<file path="src/rtl/cpu_pkg.sv">
// rtl/cpu_pkg.sv - shared widths, PC increment and fetch FSM state type
package cpu_pkg;
    localparam int PC_WIDTH    = 64;
    localparam int INSTR_WIDTH = 32;
    localparam logic [PC_WIDTH-1:0] PC_INCR = 64'd4;

    typedef enum logic {
        BOOT = 1'b0,
        RUN  = 1'b1
    } fetch_state_t;
endpackage

</file>
<file path="src/rtl/branch_target.sv">
// rtl/branch_target.sv - combinational branch target: br_pc plus word offset scaled to bytes
module branch_target
    import cpu_pkg::*;
(
    input  logic [PC_WIDTH-1:0] i_br_pc,
    input  logic [PC_WIDTH-1:0] i_br_offset,
    output logic [PC_WIDTH-1:0] o_target
);
    // The shift drops the top two offset bits; the sum wraps modulo 2^64.
    assign o_target = i_br_pc + (i_br_offset << 2);
endmodule

</file>
<file path="src/rtl/fetch_unit.sv">
// rtl/fetch_unit.sv - instruction fetch stage: PC register, IF/ID register and fetch counter
module fetch_unit
    import cpu_pkg::*;
(
    input  logic                   clk,
    input  logic                   reset,
    output logic [PC_WIDTH-1:0]    imem_addr,
    input  logic [INSTR_WIDTH-1:0] imem_rdata,
    input  logic                   stall,
    input  logic                   br_taken,
    input  logic [PC_WIDTH-1:0]    br_pc,
    input  logic [PC_WIDTH-1:0]    br_offset,
    output logic [PC_WIDTH-1:0]    if_pc,
    output logic [INSTR_WIDTH-1:0] if_instr,
    output logic                   if_valid,
    output logic [31:0]            fetch_count
);
    fetch_state_t           r_state;
    fetch_state_t           w_next_state;
    logic [PC_WIDTH-1:0]    r_pc;
    logic [PC_WIDTH-1:0]    r_if_pc;
    logic [INSTR_WIDTH-1:0] r_if_instr;
    logic                   r_if_valid;
    logic [31:0]            r_fetch_count;
    logic [PC_WIDTH-1:0]    w_target;

    branch_target u_branch_target (
        .i_br_pc     (br_pc),
        .i_br_offset (br_offset),
        .o_target    (w_target)
    );

    always_ff @(posedge clk or negedge reset) begin
        if (!reset) begin
            r_state <= BOOT;
        end else begin
            r_state <= w_next_state;
        end
    end

    always_comb begin
        w_next_state = r_state;
        case (r_state)
            BOOT:    w_next_state = RUN;
            RUN:     w_next_state = RUN;
            default: w_next_state = BOOT;
        endcase
    end

    // BOOT spends one cycle presenting PC 0 so the first word is ready on the next edge.
    always_ff @(posedge clk or negedge reset) begin
        if (!reset) begin
            r_pc          <= '0;
            r_if_pc       <= '0;
            r_if_instr    <= '0;
            r_if_valid    <= 1'b0;
            r_fetch_count <= '0;
        end else if (r_state == RUN) begin
            if (br_taken) begin
                r_pc       <= w_target;
                r_if_pc    <= '0;
                r_if_instr <= '0;
                r_if_valid <= 1'b0;
            end else if (!stall) begin
                r_pc       <= r_pc + PC_INCR;
                r_if_pc    <= r_pc;
                r_if_instr <= imem_rdata;
                r_if_valid <= 1'b1;
                if (r_fetch_count != 32'hFFFF_FFFF) begin
                    r_fetch_count <= r_fetch_count + 32'd1;
                end
            end
        end
    end

    assign imem_addr   = r_pc;
    assign if_pc       = r_if_pc;
    assign if_instr    = r_if_instr;
    assign if_valid    = r_if_valid;
    assign fetch_count = r_fetch_count;
endmodule

</file>
<file path="config.mk">
export PLATFORM = ihp-sg13g2
export DESIGN_NAME = fetch_unit
export DESIGN_NICKNAME = d
export VERILOG_FILES = /design/src/rtl/cpu_pkg.sv /design/src/rtl/branch_target.sv /design/src/rtl/fetch_unit.sv
export SDC_FILE = /design/constraint.sdc
export NUM_CORES = 1
export LEC_CHECK = 0
export BUFFER_PORTS_ARGS = -buffer_cell sg13g2_buf_2
export CAP_MARGIN = 10
export CORE_UTILIZATION = 35
export CTS_CLUSTER_DIAMETER = 40
export CTS_CLUSTER_SIZE = 7
export DETAILED_ROUTE_END_ITERATION = 12
export PLACE_DENSITY = 0.55
export SYNTH_ARGS = -nofsm -noshare
export SYNTH_HDL_FRONTEND = slang
export SYNTH_SLANG_ARGS = --single-unit
</file>
<file path="constraint.sdc">
create_clock -name clk -period 3 [get_ports clk]
set_input_delay 0.15 -clock clk [delete_from_list [all_inputs] [get_ports clk]]
set_output_delay 0.15 -clock clk [all_outputs]
set_load 0.005 [all_outputs]
</file>
======== Yosys cells after proc, flatten, opt, wreduce, memory -nomap -nowiden ========
Cells that the tools add are included.
operators by class
  add/sub/neg operators ................... 3
  equality and inequality tests ........... 2
  muxes and demuxes ....................... 8
  bitwise logic cells ..................... 2
  reduce and logical (&&, ||, !) cells .... 2
operator list
  operator               number
  $mux 64                4
  $add 64x3->64 const B  1
  $add 64x64->64         1
  $mux 32                2
  $add 32x1->32 const B  1
  $ne 32x32->1 const B   1
  $reduce_and 4->1       1
  $mux 1                 2
  $ne 2x1->1 const B     1
  $not 1->1              2
  $reduce_and 2->1       1
word-level totals
  bits in registers ....................... 194
  input bits .............................. 164
  output and inout bits ................... 193
  word-level logic and storage cells ...... 23

======== Logic depth before layout (Yosys ltp) ========
Gate-level depths: netlist of run 1.
  depth after elaboration ................. 3
  mapped depth ............................ 19
  mapped depth without buffers ............ 15

======== Modules after synthesis ========
A second synthesis of run 1 with hierarchy kept.
second synthesis, totals
  cells, all modules ...................... 1645
  area total of the unflattened synthesis .. 23850.6 um^2
modules (own cells, without submodules)
  module         times used  cells an instance  area each (um^2)  sequential area each (um^2)
  fetch_unit     1           1044               17473.5           9503.8
  branch_target  1           601                6377.2            0.0

======== Worst setup path before layout of run 1 ========
OpenSTA, ideal clock, no wires.
  path kind ............................... register -> register
  start ................................... reg r_pc[2], in the netlist imem_addr[2]
  end ..................................... reg r_pc[63], in the netlist imem_addr[63]
  library setup time ...................... 0.135 ns
  data arrival time ....................... 2.229 ns
  data required time ...................... 2.865 ns
  setup slack ............................. 0.636 ns
  cell stages (with the launch flop) ...... 19
  buffers on the path ..................... 4
  cell sequence ........................... dfrbpq_1 > buf_8 > and4_2 > and4_1 > buf_8 > nand4_1 > buf_4 > nor4_2 > nand3_1 > nor3_2 > and2_2 > nand2_2 > nor3_2 > and2_2 > buf_8 > nand4_1 > mux2_1 > nor2_1 > nor4_2
on the way
  word-level cells in the longest chain between the ends .. 3
RTL lines
  item                    RTL line          text
  from (decl)             fetch_unit.sv:20  logic [PC_WIDTH-1:0] r_pc;
  from (signal assigned)  fetch_unit.sv:60  r_pc <= w_target;
  from (signal assigned)  fetch_unit.sv:65  r_pc <= r_pc + PC_INCR;
  $add 64x3->64           fetch_unit.sv:65
  $mux 64                 fetch_unit.sv:64  end else if (!stall) begin
  $mux 64                 fetch_unit.sv:59  if (br_taken) begin
No other way between the ends. The select of a mux whose other input is x is not followed.
A chain may end at the register's enable or synchronous reset.

======== Worst setup path after layout of run 1 ========
  start ................................... reg r_pc[2], in the netlist imem_addr[2]
  end ..................................... reg r_pc[62], in the netlist imem_addr[62]
Same word-level chain as after synthesis.

==> flow_metrics.tcl, run 1 <==
set metrics [dict create \
    instances_no_fill 2039 \
    ctsResizeCount 0 \
    numCtsBuffers 49 \
    wl_metal3_um 29500 \
    crit_arrival_ns 2.96 \
    ys_top_cells_by_count "dfrbpq_1, inv_1, a22oi_1" \
    wl_um 62800 \
    ioPinCount 357 \
    crit_path_end_kind "flop" \
    power_uw 7980 \
    drt-metal2-wl_um 32200 \
    row_count 67 \
    cts.clk_slew.worst_paths_ns 0.03 \
    vias_per_cell 6.18 \
    yosys_warnings 1 \
    rsz0062_at_grt "no" \
    diodes 0 \
    status "finished, violations left" \
    fmax_ghz 0.368 \
    setup_ws_ns 0.283 \
    grt_use_total_pct 9.28 \
    n_tap_cell 0 \
    yosysMostFrequentCell "dfrbpq_1" \
    core_um2 65300 \
    cts_buffer_depth 3 \
    hpwl_um 50800 \
    syn2layout_area_growth_pct 21.1 \
    drive_gt1_share_pct 20.7 \
    yosysTopAreaCell "dfrbpq_1" \
    synth_seq_area_share_pct 40.7 \
    hp-class "primary input to flop" \
    fillerInstances 4032 \
    skew_ns 0.0105 \
    cts_root_buf "buf_8" \
    tns_ns 0 \
    synth_top_area_share_pct 40.7 \
    highest_layer "Metal4" \
    drt-initial-drc-count 608 \
    drv_fanout 1 \
    vias 12600 \
    die-area_um2 86100 \
    min_period_ns 2.72 \
    dr.pass1.iters 4 \
    peakVddDrop_mv 5.04 \
    dp_slack_ns 0.0174 \
    power_density_nw_per_um2 282 \
    period_share_pct 90.6 \
    hold_viol_final 0 \
    die_x_um 293 \
    yosys.cell_types.count 36 \
    syn_area_um2 23400 \
    grt_pass1_wl_um 92300 \
    critPathLaunchType "flop" \
    wl_per_cell_um 30.8 \
    reg2reg_slack_ns 0.28 \
    slew_headroom_pct 82.2 \
    violations "fanout limit" \
    syn_nets 1784 \
    p_leak_uw 2.47 \
    die_h_um 293 \
    tightest_slew_ns 0.447 \
    avgSynthCellArea_um2 14.4 \
    synth-main-ff-cell "dfrbpq_1" \
    path_max_fanout 8 \
    grt-ovfl-total 0 \
    setup_viol 0 \
    metal4WireLength_um 1120 \
    grt_max_degree 17 \
    antenna_found_initial 0 \
    postCtsSetupBuffers 0 \
    final_nets 2203 \
    syn_inst 1620 \
    ant_nets 0 \
    synth-seq-cells 194 \
    synth_area_leaders "dfrbpq_1, a22oi_1, xnor2_1, o21ai_1, xor2_1" \
    cts_hold_buf 35 \
    placed_cells 1953 \
    post-route-drc-count 0 \
    gp_congestion 0.530 \
    clock_latency_ns 0.38 \
    cts_tree "done" \
    numPortBuffers 354 \
    h-tree-depth 5 \
    clock-sinks 194 \
    grt_pass1_vias 12900 \
    worstPathRequired_ns 3.24 \
    start_util_pct 35.8 \
    drv_cap 0 \
    drv_slew 0 \
    worstSetupPathType "flop to flop" \
]
per-layer routing:
metal | global-route usage [%] | up-vias
Metal1 | - | 6569
Metal2 | 21.8 | 5843
Metal3 | 15.7 | 182
Metal4 | 0.0496 | 0
Metal5 | 0 | -
cell families after synthesis:
| kind of cell | after synthesis | share of synthesized area [%] |
|---|---|---|
| flops | 194 | 40.7 |
| xor+xnor | 146 | 9.07 |
| compound gates | 431 | 19.7 |
| simple gates | 539 | 20.2 |
| other cells | 1 | 0.0311 |
| mux | 19 | 1.48 |
| buf+inv | 290 | 8.80 |
sequential cells by signal (all words and copies together), names as in the netlist:
register / cells
if_pc: 64
fetch_count: 32
imem_addr: 64
if_instr: 32
r_state: 1
if_valid: 1
placed cells by master, fill, tap and decap left out, types with 2 or more instances in the layout:
cell type      instances
and2_1                32
or2_1                 32
o21ai_1              120
dfrbpq_1             194
nor3_2                 5
nor3_1                41
nand2_1              123
nand4_1               22
nand2b_1              25
mux2_1                19
dlygate4sd3_1         35
nor4_2                 2
xnor2_1               83
nor2b_1               13
and4_1                 7
buf_1                117
a221oi_1              59
nor4_1                11
a22oi_1              124
and2_2                 2
nor2_1               122
buf_2                359
and3_1                21
or3_1                  6
buf_8                 33
nand3_1               70
xor2_1                63
inv_1                149
a21oi_2                2
nand3b_1               2
a21oi_1               85
buf_16                16
a21o_1                41
metrics by stage:
step | hold WS (ns) | cell area, um2 | util, %
global placement | 0.282 | 26200 | 40.2
detailed placement | 0.287 | 26200 | 40.2
floorplan | 0.247 | 23400 | -
global route | 0.0512 | 28300 | 43.4
finish | 0.0632 | 28300 | 43.4
CTS | 0.0406 | 28300 | 43.4
power breakdown:
part	total [uW]	switching [uW]	internal, uW
combinational	1360	731	628
clock	2400	815	1590
sequential	4210	282	3930
total	7980	1830	6140
path summary, 6_finish.rpt:
check / depth (start not counted) / endpoint / startpoint
max: 16 / imem_addr[62] / imem_addr[2]
min: 3 / imem_addr[58] / br_taken
max reg2reg: 16 / imem_addr[62] / imem_addr[2]
min reg2reg: 1 / fetch_count[4] / fetch_count[4]
max in group asynchronous: 6 / if_pc[46] / reset
min in group asynchronous: 2 / if_instr[4] / reset
critical path, stage by stage, from the launching register on:
cell and delay [ns]:
dfrbpq_1 0.26, and4_2 0.25, and4_1 0.22, nand4_1 0.13, buf_1 0.20, nor4_2 0.18
nand3_1 0.20, nor3_2 0.17, and2_2 0.16, nand2_2 0.07, nor3_2 0.10, and2_2 0.16
nand3_1 0.11, or2_1 0.13, o21ai_1 0.10, a22oi_1 0.08, o21ai_1 0.05
area by class of cell:
| cell class | count | area [um2] | share of cell area (%) |
|---|---|---|---|
| Clock buffer | 49 | 1500 | 5.31 |
| Clock inverter | 2 | 10.9 | 0.0385 |
| Multi-Input combinational cell | 1135 | 11800 | 41.7 |
| Inverter | 147 | 800 | 2.83 |
| Tie cell | 1 | 7.26 | 0.0256 |
| Sequential cell | 194 | 9500 | 33.6 |
| Timing Repair Buffer | 511 | 4680 | 16.5 |
No activity file was read; power rests on OpenSTA's default activity.
==> run 2, diff against run 1 <==
MAX_ROUTING_LAYER = Metal4   (was not set)
clock period = 3.1 ns   (was 3 ns; I/O delays follow)
==> flow_metrics.tcl, run 2 (synthesized netlist as in run 1, its figures left out) <==
set metrics [dict create \
    status "finished, violations left" \
    violations "fanout limit" \
    postCtsSetupBuffers 0 \
    start_util_pct 35.8 \
    wl_per_cell_um 31.0 \
    gp_congestion 0.654 \
    grt_pass1_wl_um 93800 \
    die_h_um 293 \
    ant_nets 0 \
    slew_headroom_pct 78.5 \
    final_cell_mix "buf_2, dfrbpq_1, inv_1, a22oi_1, nand2_1" \
    numPortBuffers 354 \
    wl_um 63000 \
    power_uw 7730 \
    hold_slack_ns 0.0261 \
    syn2layout_area_growth_pct 21.0 \
    p_leak_uw 2.46 \
    vias_per_cell 6.24 \
    dr.pass1.iters 4 \
    grt_use_total_pct 13.0 \
    dp_slack_ns 0.120 \
    row_count 67 \
    n_tap_cell 0 \
    die-area_um2 86100 \
    die_x_um 293 \
    hpwl_um 50900 \
    drv_fanout 1 \
    critPathLaunchType "flop" \
    rsz0062_at_grt "no" \
    tightest_slew_ns 0.540 \
    final_nets 2199 \
    post-route-drc-count 0 \
    skew_ns 0.00824 \
    h-tree-depth 5 \
    fmax_ghz 0.363 \
    core_um2 65300 \
    drv_slew 0 \
    vias 12700 \
    grt-ovfl-total 0 \
    cts_tree "done" \
    hold_viol_final 0 \
    hp-class "primary input to asynchronous set/reset pin" \
    crit_path_end_kind "flop" \
    cts_buffer_depth 3 \
    path_max_fanout 8 \
    clock-sinks 194 \
    cts.clk_slew.worst_paths_ns 0.03 \
    antenna_found_initial 0 \
    min_period_ns 2.75 \
    final_common_cell "buf_2" \
    drive_gt1_share_pct 20.6 \
    power_density_nw_per_um2 273 \
    instances_no_fill 2035 \
    clock_latency_ns 0.39 \
    drv_cap 0 \
    diodes 0 \
    ioPinCount 357 \
    cts_root_buf "buf_8" \
    worstPathRequired_ns 3.35 \
    setup_viol 0 \
    tns_ns 0 \
    grt_max_degree 17 \
    period_share_pct 88.8 \
    setup_ws_ns 0.348 \
    drt-initial-drc-count 629 \
    grt_pass1_vias 13300 \
    numCtsBuffers 49 \
    peakVddDrop_mv 4.54 \
    crit_arrival_ns 3.01 \
    worstSetupPathType "flop to flop" \
    placed_cells 1949 \
]
run 2: changes by cell type in the layout (fill, tap and decap cells not counted), sizes merged:
| cell | delta |
|---|---|
| buf | -4 |
run 2: repair_timing:
item / CTS / global route
endpoints found under the hold margin: 35 / 0
hold buffers: 35 / 0
resized for setup: 0 / 0
run 2: metrics by stage:
step | util (%) | area [um2]
finish | 43.3 | 28300
CTS | 43.3 | 28300
global route | 43.3 | 28300
global placement | 40.1 | 26200
floorplan | - | 23400
detailed placement | 40.1 | 26200
run 2: final timing paths:
check | start | to | slack (ns) | cells past startpoint
hold / removal | reset | if_pc[9] | 0.03 | 1
hold reg to reg | fetch_count[4] | fetch_count[4] | 0.29 | 1
max in group asynchronous | reset | imem_addr[27] | 2.09 | 5
min in group clk | br_pc[62] | imem_addr[62] | 0.10 | 4
setup / recovery | imem_addr[2] | imem_addr[62] | 0.35 | 16
setup reg to reg | imem_addr[2] | imem_addr[62] | 0.35 | 16
run 2: power by group:
group | total (uW) | internal, uW | switching, uW
Clock | 2340 | 1540 | 805
Sequential | 4070 | 3800 | 269
Combinational | 1310 | 606 | 703
run 2: layer usage:
metal   track usage (%)  wire (um)
Metal2             22.0      31800
Metal3             16.1      30100
Metal4                0       1060
Metal5                -          0
run 2: worst max-delay path, stage by stage (launching register included):
cell	delay, ns
dfrbpq_1	0.26
and4_2	0.25
and4_1	0.22
nand4_1	0.16
buf_1	0.20
nor4_2	0.17
nand3_1	0.21
nor3_2	0.18
and2_2	0.16
nand2_2	0.07
nor3_2	0.10
and2_2	0.17
nand3_1	0.11
or2_1	0.12
o21ai_1	0.09
a22oi_1	0.08
o21ai_1	0.05
run 2: final cells by class:
| type | count | area (um2) |
|---|---|---|
| fillers | 4071 | 37000 |
| multi-input cells | 1135 | 11800 |
| flip-flops and latches | 194 | 9500 |
| repair buffers | 507 | 4640 |
| clock buffers | 49 | 1500 |
| inverters | 147 | 800 |
| clock inverters | 2 | 10.9 |
| tie cells | 1 | 7.26 |
